$ cat config.mk
export PLATFORM = asap7
export DESIGN_NAME = two_to_four_decoder_strobe
export DESIGN_NICKNAME = d
export VERILOG_FILES = /design/src/rtl/two_to_four_decoder_strobe_pkg.sv /design/src/rtl/two_to_four_decoder.sv /design/src/rtl/two_to_four_decoder_strobe.sv
export SDC_FILE = /design/constraint.sdc
export NUM_CORES = 1
export LEC_CHECK = 0
export BUFFER_PORTS_ARGS = -buffer_cell BUFx2_ASAP7_75t_R
export CAP_MARGIN = 20
export CORE_ASPECT_RATIO = 1.1
export CORE_MARGIN = 1
export CORE_UTILIZATION = 35
export CORNER = TC
export CTS_CLUSTER_SIZE = 14
export DETAILED_ROUTE_END_ITERATION = 8
export SYNTH_ARGS = -nofsm -noshare
export SYNTH_HDL_FRONTEND = slang
export SYNTH_HIERARCHICAL = 1
export SYNTH_MINIMUM_KEEP_SIZE = 0
export SYNTH_SLANG_ARGS = --single-unit
$ cat constraint.sdc
# times in ps, capacitances in fF
create_clock -name clk -period 313 [get_ports clk]
set_input_delay 46.95 -clock clk [delete_from_list [all_inputs] [get_ports clk]]
set_output_delay 46.95 -clock clk [all_outputs]
set_load 2 [all_outputs]
$ cat src/rtl/two_to_four_decoder_strobe_pkg.sv
// Shared types and constants for the registered 2-to-4 decoder with timed strobe.
package two_to_four_decoder_strobe_pkg;

  typedef enum logic [1:0] {
    ST_IDLE = 2'd0,
    ST_HOLD = 2'd1,
    ST_GAP  = 2'd2
  } state_t;

  // One-hot output lines: [3]=A, [2]=B, [1]=C, [0]=D.
  localparam logic [3:0] ONEHOT_A = 4'b1000;
  localparam logic [3:0] ONEHOT_B = 4'b0100;
  localparam logic [3:0] ONEHOT_C = 4'b0010;
  localparam logic [3:0] ONEHOT_D = 4'b0001;

endpackage

$ cat src/rtl/two_to_four_decoder.sv
// Combinational {E1,E0} -> one-hot {A,B,C,D}; exact inverse of E0=A|B, E1=A|C.
module two_to_four_decoder
  import two_to_four_decoder_strobe_pkg::*;
(
  input  logic [1:0] i_code,
  output logic [3:0] o_onehot
);

  always_comb begin
    o_onehot = '0;
    case (i_code)
      2'b11:   o_onehot = ONEHOT_A;
      2'b01:   o_onehot = ONEHOT_B;
      2'b10:   o_onehot = ONEHOT_C;
      default: o_onehot = ONEHOT_D;
    endcase
  end

endmodule

$ cat src/rtl/two_to_four_decoder_strobe.sv
// Registered 2-to-4 decoder: accepts a code by valid/ready, holds the one-hot
// line for HOLD_CYCLES clocks, then enforces GAP_CYCLES of dead time.
module two_to_four_decoder_strobe
  import two_to_four_decoder_strobe_pkg::*;
#(
  parameter int unsigned HOLD_CYCLES = 4,
  parameter int unsigned GAP_CYCLES  = 1,
  parameter int unsigned CNT_W       = 8
) (
  input  logic       clk,
  input  logic       rst_n,
  input  logic       in_valid,
  output logic       in_ready,
  input  logic [1:0] code,
  input  logic       abort,
  output logic [3:0] out_abcd,
  output logic       busy,
  output logic       done
);

  localparam logic [CNT_W-1:0] HOLD_LOAD = CNT_W'(HOLD_CYCLES - 1);
  localparam logic [CNT_W-1:0] GAP_LOAD  = (GAP_CYCLES == 0) ? '0 : CNT_W'(GAP_CYCLES - 1);
  localparam logic [CNT_W-1:0] CNT_ONE   = CNT_W'(1);

  state_t           r_state;
  logic [CNT_W-1:0] r_cnt;
  logic [3:0]       r_out;
  logic             r_busy;
  logic             r_done;

  logic [3:0]       w_onehot;
  logic             w_xfer;

  two_to_four_decoder u_dec (
    .i_code   (code),
    .o_onehot (w_onehot)
  );

  assign in_ready = (r_state == ST_IDLE) && !abort;
  assign w_xfer   = in_valid && in_ready;

  assign out_abcd = r_out;
  assign busy     = r_busy;
  assign done     = r_done;

  always_ff @(posedge clk or negedge rst_n) begin
    if (!rst_n) begin
      r_state <= ST_IDLE;
      r_cnt   <= '0;
      r_out   <= '0;
      r_busy  <= 1'b0;
      r_done  <= 1'b0;
    end else begin
      r_done <= 1'b0;
      case (r_state)
        ST_IDLE: begin
          if (w_xfer) begin
            r_state <= ST_HOLD;
            r_out   <= w_onehot;
            r_busy  <= 1'b1;
            r_cnt   <= HOLD_LOAD;
          end
        end
        ST_HOLD: begin
          if (abort) begin
            r_state <= ST_IDLE;
            r_out   <= '0;
            r_busy  <= 1'b0;
            r_cnt   <= '0;
          end else if (r_cnt == '0) begin
            r_out  <= '0;
            r_done <= 1'b1;
            // With no gap the block is ready again in the same cycle done pulses.
            if (GAP_CYCLES == 0) begin
              r_state <= ST_IDLE;
              r_busy  <= 1'b0;
            end else begin
              r_state <= ST_GAP;
              r_cnt   <= GAP_LOAD;
            end
          end else begin
            r_cnt <= r_cnt - CNT_ONE;
          end
        end
        ST_GAP: begin
          if (abort || (r_cnt == '0)) begin
            r_state <= ST_IDLE;
            r_busy  <= 1'b0;
            r_cnt   <= '0;
          end else begin
            r_cnt <= r_cnt - CNT_ONE;
          end
        end
        default: begin
          r_state <= ST_IDLE;
          r_out   <= '0;
          r_busy  <= 1'b0;
          r_cnt   <= '0;
        end
      endcase
    end
  end

endmodule

==> results by group, run 1 <==
Timing
  – Achievable Freq: 3670 MHz
  – Setup TNS: 0 ps
  – Crit share post-route: 87.1%
  – Min Tclk post-route: 273 ps
  – Pins Over Slew Limit: 0
  – Worst hold margin: 2.78 ps
  – Clk_skew: 3.05 ps
  – Final hold vios: 0
  – Tightest Pin Transition: 95.7 ps
  – RSZ-0062 raised after global routing: no
  – Slew HR: 70.1%
  – Final setup violation count: 0

Global routing
  – Vias in the first global route: 952
  – Grt ovf: 0
  – First-pass GRT wire length: 434 um
  – Largest net degree at the start of global routing: 17
  – GRT Total Usage: 4.74%

Routing
  – Residual DRC: 0
  – Wire per inst: 1.43 um
  – Routed WL: 254 um
  – Iter 0 DRT Violations: 17
  – Vias/cell: 5.62
  – DR pass1 iterations: 2
  – ANT nets after route: 0
  – DR vias: 1,000

Synth
  – Commonest register cell after synthesis: DFFASRHQNx1
  – Sequential share of the synthesized area: 41.4%
  – Largest family of logic cells by synthesized area: simple AND/OR/NAND/NOR gates
  – Complex-gate fraction of the synthesized area: 23.1%
  – Adder-cell area share of the yosys netlist: 0%
  – Largest cells by area after synthesis: DFFASRHQNx1, AO21x1, AND2x2, OA21x2, AOI21x1
  – Syn Std Cell Area: 14.6 sq um
  – Area leader, netlist: DFFASRHQNx1
  – Cell variety after synth: 28
  – Syn Area/Cell: 0.142 sq um
  – Fraction of registers with async set/reset: 100%
  – Post-synthesis simple-gate area fraction: 25.9%
  – Area share of the largest cell type after synthesis: 41.4%
  – Commonest cells in the netlist: DFFASRHQNx1, AO21x1, INVx1
  – Post-synthesis xor/xnor area fraction: 1.10%
  – Most common cell in the netlist: DFFASRHQNx1
  – Synthesis Warnings: 33
  – Synth Register Bits: 16
  – Mapped Cells: 103

Clocking
  – Resize count post-CTS: 0
  – Clk pin slew, worst setup/hold paths: 29 ps
  – Root Driver: BUFx2
  – Num CTS Buffers: 3
  – H-tree Lvls: 1
  – Hold Buf Count CTS: 0
  – Clock tree buffer depth: 2
  – Skew-Pair Late Insertion Delay: 44 ps
  – CTS sink cnt: 16
  – CTS tree: built
  – Post-CTS setup buffer count: 0

Power and ir drop
  – Switching share of power: 42.1%
  – P_int: 0.177 mW
  – Clock power frac: 13.1%
  – Net Sw Power: 0.129 mW
  – P_leak: 11.2 nW
  – Maximum vdd drop: 2.76 mV
  – Sequential power share: 31.9%
  – Logic gate share of total power: 55.1%
  – Pwr Density: 17,500 nW/um^2

Setup path
  – Worst reg2reg setup slack: 59 ps
  – Crit path from: r_state[0]
  – CP max stage delay: 100 ps
  – CP max FO: 13
  – Setup crit start kind: register
  – CP Capture Type: output pin
  – RR Startpoint: r_state[0]
  – Crit path DAT: 226 ps
  – Reg2reg end: r_cnt[6]
  – WP data required: 266 ps
  – Critical path endpoint: in_ready
  – Slowest CP cell: DFFASRHQNx1
  – Critical path cell sequence: AND2x4 > AND2x2 > BUFx2
  – Setup CP Type: reg -> out
  – Worst Reg-to-Reg Cells: 4

Placed design
  – GP Congestion: 0.481
  – Port Buffers: 12
  – Placed cells: 174
  – DPL Wire Length: 199 um

Job
  – Max Cap Viol: 0

Die
  – Top Ports: 13
  – Starting Density: 37.0%
  – Num rows: 24
  – Die W: 8.17 um
  – Die ar.: 71.7 sq um
  – Die height: 8.78 um
  – Standard cell core area: 39.5 sq um

Finish
  – Nets@finish: 137
  – Area grow syn2layout: 19.1%
  – Post-route insts no fill: 178
  – Filler cells: 210
  – Share of cells above drive strength 1: 33.8%
  – Final design utilization: 44.1%
  – Antenna fix cells: 0

Status
  – Status: completed

Hold path
  – Hold Path Class: in -> async
-- through the flow --
stage / cell area (sq um) / power, mW / worst slack, ps
final: 17.4 / 0.306 / 40.3
after global routing: 17.4 / 0.319 / 31.2
after CTS: 17.4 / 0.308 / 37.7
after detailed placement: 17.0 / 0.268 / 65.4
after global placement: 17.0 / 0.266 / 72.6
after floorplan: 15.3 / 0.252 / 98.3
-- state kept, by name, indices dropped and copies added (netlist names) --
name / flops
r_state: 2
r_cnt: 8
busy: 1
out_abcd: 4
done: 1
-- cell type report --
class                      count  area (sq um)  share of cell area (%)
multi-input combinational     68          7.33                    42.1
sequential                    16          6.07                    34.8
tap                           48          1.40                    8.03
timing repair buffer          12         0.875                    5.02
tie                           16         0.700                    4.01
inverter                      14         0.671                    3.85
clock buffer                   4         0.394                    2.26
-- metal layers --
| metal | GRT usage, % | vias to the layer above | part of all wire [%] | routed length [um] |
|---|---|---|---|---|
| M4 | 1.21 | 14 | 4.7 | 12 |
| M7 | 0 | - | 0 | 0 |
| M2 | 10.1 | 553 | 39 | 99 |
| M1 | - | 391 | - | - |
| M3 | 9.67 | 42 | 52 | 131 |
| M6 | 0 | 0 | 0 | 0 |
| M5 | 2.17 | 0 | 4.3 | 11 |
-- worst min-delay path by stage --
stage	from	end	slack (ps)	depth (start not counted)
floorplan	rst_n	busy	26	0
global route	rst_n	r_state[0]	2	1
global placement	r_cnt[7]	r_cnt[7]	56	1
detailed placement	r_cnt[7]	r_cnt[7]	57	1
CTS	rst_n	r_state[0]	3	1
finish	rst_n	r_cnt[7]	3	1
-- power groups by stage --
stage / combinational (mW) / clock (mW) / sequential (mW)
2_1_floorplan: 0.161 / 0 / 0.0906
3_3_place_gp: 0.168 / 0 / 0.0984
3_5_place_dp: 0.169 / 0 / 0.0991
4_1_cts: 0.170 / 0.0411 / 0.0974
5_1_grt: 0.177 / 0.0425 / 0.0993
6_report: 0.168 / 0.0399 / 0.0974
-- logic make-up (layout without fill, tap and decap cells) --
| logic type | after synthesis | in the layout |
|---|---|---|
| compound gates | 31 | 31 |
| xor+xnor | 1 | 1 |
| buf+inv | 18 | 30 |
| flops | 16 | 16 |
| other cells | 1 | 16 |
| simple gates | 36 | 36 |
-- placed cells by master, fill, tap and decap left out, types with 2 or more instances in the layout --
master | netlist | final
BUFx2 | 0 | 15
AND3x1 | 3 | 3
OA21x2 | 6 | 6
NOR2x1 | 5 | 5
AO32x1 | 2 | 2
INVx1 | 12 | 12
AND2x2 | 7 | 7
AND2x4 | 3 | 3
AND5x1 | 4 | 4
AO21x1 | 13 | 13
OR3x1 | 3 | 3
NAND2x1 | 5 | 5
OA31x2 | 2 | 2
AOI21x1 | 5 | 5
AO21x2 | 2 | 2
DFFASRHQNx1 | 16 | 16
TIEHIx1 | 1 | 16
-- critical path, delay by kind of cell, from the launching register on --
family,cells,cell delay [ps]
flip-flops,1,100
AND/OR/NAND/NOR,2,60
buffers and inverters,1,21
(Power assumes the default switching activity.)
==> run 2: changes to the inputs <==
CAP_MARGIN = unset   (was 20)
REMOVE_ABC_BUFFERS = 1   (was unset)
==> run 2 against run 1 <==
Against the previous run:
- power down 4.4%
- sequential power is essentially flat
- sequential share of layout area is 0.35 points higher
- clock power down 32%
- first-iteration DRC count grew 59%
- non-clock buffer count unchanged
- combinational power about the same
- wire length fell by 4.3%
==> results by group, run 2 (synthesis gave the netlist of run 1 again) <==
Clocking
  – Resize count post-CTS: 0
  – H-tree Lvls: 1
  – Post-CTS setup buffer count: 0
  – Clk pin slew, worst setup/hold paths: 26 ps
  – Clock tree buffer depth: 2
  – Root Driver: BUFx2
  – Hold Buf Count CTS: 0
  – CTS sink cnt: 16
  – Num CTS Buffers: 3
  – Skew-Pair Late Insertion Delay: 42 ps
  – CTS tree: built

Timing
  – Clk_skew: 2.85 ps
  – Setup TNS: 0 ps
  – Pins Over Slew Limit: 0
  – Tightest Pin Transition: 94.6 ps
  – RSZ-0062 raised after global routing: no
  – Crit share post-route: 86.4%
  – Slew HR: 70.4%
  – Final hold vios: 0
  – Final setup violation count: 0
  – Achievable Freq: 3700 MHz
  – Min Tclk post-route: 270 ps
  – Worst hold margin: 5.68 ps

Power and ir drop
  – Logic gate share of total power: 57.5%
  – P_leak: 11.0 nW
  – Net Sw Power: 0.126 mW
  – Pwr Density: 16,900 nW/um^2
  – Maximum vdd drop: 2.75 mV
  – P_int: 0.167 mW
  – Sequential power share: 33.2%
  – Clock power frac: 9.3%
  – Switching share of power: 43.0%

Setup path
  – RR Startpoint: r_state[0]
  – Reg2reg end: r_cnt[6]
  – Critical path cell sequence: AND2x4 > AND2x2 > BUFx2
  – CP max stage delay: 99 ps
  – Worst Reg-to-Reg Cells: 4
  – CP top delay family: flip-flops
  – WP data required: 266 ps
  – WP depth: 3
  – Setup CP Type: reg -> out
  – CP Capture Type: output pin
  – Worst reg2reg setup slack: 62 ps
  – Crit path DAT: 224 ps
  – Setup crit start kind: register
  – Slowest CP cell: DFFASRHQNx1
  – Critical path endpoint: in_ready
  – Crit path from: r_state[0]
  – CP max FO: 13
  – CP bufs+invs: 1

Routing
  – Residual DRC: 0
  – ANT nets after route: 0
  – Iter 0 DRT Violations: 27
  – Vias/cell: 5.56
  – DR vias: 985
  – Routed WL: 243 um
  – DR pass1 iterations: 2
  – Wire per inst: 1.37 um

Finish
  – Nets@finish: 137
  – Filler cells: 220
  – Most frequent cells in the layout: DFFASRHQNx1, TIEHIx1, BUFx2
  – Share of cells above drive strength 1: 33.3%
  – Flip-flop count of the largest register after layout: 8
  – Post-route insts no fill: 177
  – Biggest register: r_cnt
  – Antenna fix cells: 0
  – Area grow syn2layout: 17.9%
  – Final non-filler cell area: 17.3 sq um

Job
  – Max Cap Viol: 0

Die
  – Num rows: 24
  – Top Ports: 13
  – Standard cell core area: 39.5 sq um
  – Die W: 8.17 um
  – Starting Density: 37.0%
  – Die height: 8.78 um
  – Die ar.: 71.7 sq um

Hold path
  – Hold Path Class: in -> async

Global routing
  – Grt ovf: 0
  – First-pass GRT wire length: 424 um
  – Largest net degree at the start of global routing: 17
  – GRT Total Usage: 4.67%
  – Vias in the first global route: 1,003

Placed design
  – Placed cells: 174
  – Placed cell area: 17.0 sq um
  – GP Congestion: 0.478
  – DPL Wire Length: 193 um
  – Port Buffers: 12

Status
  – Status: completed
==> run 2: cell type report <==
type	count	area, sq um	share of cell area (%)
well taps	48	1.40	8.11
flip-flops and latches	16	6.07	35.1
clock buffers	3	0.219	1.27
multi-input cells	68	7.33	42.5
tie cells	16	0.700	4.05
inverters	14	0.671	3.89
repair buffers	12	0.875	5.07
==> run 2: worst min path at each step <==
stage / startpoint / slack, ps / end / cells after the start
detailed placement: r_cnt[7] / 58 / r_cnt[7] / 1
global route: rst_n / 6 / out_abcd[2] / 1
CTS: rst_n / 6 / out_abcd[3] / 1
global placement: r_cnt[7] / 57 / r_cnt[7] / 1
floorplan: rst_n / 26 / busy / 0
finish: rst_n / 6 / out_abcd[3] / 1
==> run 2: through the flow <==
stage	setup slack, ps	util [%]	power, mW
4_1_cts	40.6	43.7	0.295
5_1_grt	33.2	43.7	0.306
2_1_floorplan	82.5	-	0.240
3_3_place_gp	72.3	43.1	0.267
3_5_place_dp	67.1	43.1	0.268
6_report	42.5	43.7	0.292
==> run 2: routing by layer <==
metal,up-vias,global-route usage (%),wire length [um]
M7,-,0,0
M6,0,0,0
M5,0,1.99,6
M4,7,1.27,20
M3,40,9.63,122
M2,548,9.86,93
M1,390,-,-
==> run 2: power by group through the flow <==
stage | clock network (mW) | logic (mW) | registers (mW)
after global placement | 0 | 0.168 | 0.0985
after detailed placement | 0 | 0.169 | 0.0987
after CTS | 0.0284 | 0.169 | 0.0974
after floorplan | 0 | 0.144 | 0.0959
after global routing | 0.0302 | 0.177 | 0.0989
final | 0.0272 | 0.168 | 0.0971
==> run 3: changes to the inputs <==
BUFFER_PORTS_ARGS = -buffer_cell BUFx3_ASAP7_75t_R   (was -buffer_cell BUFx2_ASAP7_75t_R)
==> run 3 against run 2 <==
Against the previous run:
- sequential share of layout area is 0.84 points lower
- design area is 2.4% higher
- clock-buffer cell count is 1 higher
- power is 6.2% higher
- setup slack worse by 3.0 ps
- sequential power is 0.4% higher
- first-iteration DRC count is 41% lower
- largest power group unchanged
- worst hold slack better by 7.1 ps
- final cell count is 1.1% higher
- wire length is 5.3% higher
- maximum frequency is 1.1% lower
- combinational power is 3% higher
==> results by group, run 3 (synthesis gave the netlist of run 1 again) <==
Setup path
  – Setup crit start kind: register
  – CP Capture Type: output pin
  – CP max stage delay: 101 ps
  – CP top delay family: flip-flops
  – CP max FO: 13
  – Setup CP Type: reg -> out
  – Slowest CP cell: DFFASRHQNx1
  – CP bufs+invs: 1
  – Critical path cell sequence: AND2x4 > AND2x2 > BUFx3
  – Worst reg2reg setup slack: 62 ps
  – Crit path DAT: 227 ps
  – WP data required: 266 ps

Global routing
  – Largest net degree at the start of global routing: 17
  – GRT Total Usage: 4.89%
  – Grt ovf: 0
  – Vias in the first global route: 961
  – First-pass GRT wire length: 438 um

Timing
  – RSZ-0062 raised after global routing: no
  – Final setup violation count: 0
  – Pins Over Slew Limit: 0
  – Slew HR: 69.7%
  – Setup TNS: 0 ps
  – Final hold vios: 0
  – Min Tclk post-route: 274 ps
  – Achievable Freq: 3660 MHz
  – Clk_skew: 3.97 ps
  – Final worst slack: 39.5 ps
  – Crit share post-route: 87.4%
  – Tightest Pin Transition: 97.0 ps

Power and ir drop
  – P_leak: 11.8 nW
  – Pwr Density: 17,600 nW/um^2
  – Maximum vdd drop: 2.65 mV

Status
  – Status: completed

Finish
  – Final design utilization: 44.7%
  – Biggest register: r_cnt
  – Area grow syn2layout: 20.8%
  – Share of cells above drive strength 1: 34.4%
  – Nets@finish: 138
  – Final non-filler cell area: 17.7 sq um
  – Most frequent cells in the layout: DFFASRHQNx1, TIEHIx1, AO21x1
  – Antenna fix cells: 0
  – Flip-flop count of the largest register after layout: 8

Hold path
  – Hold Path Class: in -> async

Die
  – Die height: 8.78 um
  – Standard cell core area: 39.5 sq um
  – Top Ports: 13
  – Die ar.: 71.7 sq um
  – Die W: 8.17 um
  – Starting Density: 37.0%
  – Num rows: 24

Clocking
  – H-tree Lvls: 1
  – CTS tree: built
  – Num CTS Buffers: 3
  – Skew-Pair Late Insertion Delay: 45 ps
  – Clock tree buffer depth: 2
  – Root Driver: BUFx2
  – Clk pin slew, worst setup/hold paths: 30 ps
  – CTS sink cnt: 16

Routing
  – WL M3: 129 um
  – Residual DRC: 0
  – DR pass1 iterations: 2
  – ANT nets after route: 0
  – Vias/cell: 5.72
  – Wire per inst: 1.43 um
  – DR vias: 1,023
  – Iter 0 DRT Violations: 16
  – Routed M2 length: 96 um
  – Routed wl M4: 23 um
  – Routed WL: 256 um

Job
  – Max Cap Viol: 0

Placed design
  – GP Congestion: 0.477
  – Placed cell area: 17.2 sq um
  – Pre-CTS setup slack: 66.8 ps
  – DPL Wire Length: 193 um
  – Port Buffers: 12
## run 3: report_power, final
part           internal [mW]  total (mW)  switching [mW]
sequential            0.0733      0.0975          0.0241
combinational         0.0868       0.173          0.0860
clock                 0.0205      0.0402          0.0196
## run 3: worst reg2reg max path, stage by stage, from the launching register on
cell         delay [ps]
DFFASRHQNx1          97
NAND2x1              38
AO21x2               41
AND3x1               38
OA21x2               24
## run 3: routing by layer
layer	global-route usage, %	vias to the layer above	share of wire [%]
M1	-	393	-
M2	10.5	572	38
M3	9.80	50	50
M4	1.50	8	9.0
M5	1.99	0	2.3
M6	0	0	0
M7	0	-	0
## run 3: final timing paths
| kind | from | cells after the start | end |
|---|---|---|---|
| min reg2reg | r_cnt[7] | 1 | r_cnt[7] |
| max reg2reg | r_state[1] | 4 | r_cnt[6] |
| max | r_state[0] | 3 | in_ready |
| min in group clk | abort | 3 | r_state[1] |
| max in group asynchronous | rst_n | 2 | r_cnt[4] |
| min | rst_n | 2 | out_abcd[1] |
## run 3: per-stage QoR
step | hold WS (ps) | power, mW | cells
after floorplan | 25.8 | 0.240 | 114
after global placement | 50.3 | 0.270 | 174
after detailed placement | 51.1 | 0.272 | 174
after CTS | 12.6 | 0.312 | 179
after global routing | 11.7 | 0.323 | 179
final | 12.8 | 0.310 | 179
## run 3: final cells by class
class / instances / area, sq um
tie cells: 16 / 0.700
clock buffers: 4 / 0.394
flip-flops and latches: 16 / 6.07
inverters: 14 / 0.671
repair buffers: 13 / 1.12
multi-input cells: 68 / 7.33
well taps: 48 / 1.40
fillers: 223 / 21.9
## run 3: what timing repair did
item / 4_1_cts / 5_1_grt
setup endpoints to repair: 0 / 0
hold endpoints to repair: 16 / 0
gates resized for setup: 0 / 0
hold buffers: 1 / 0
setup buffers: 0 / 0
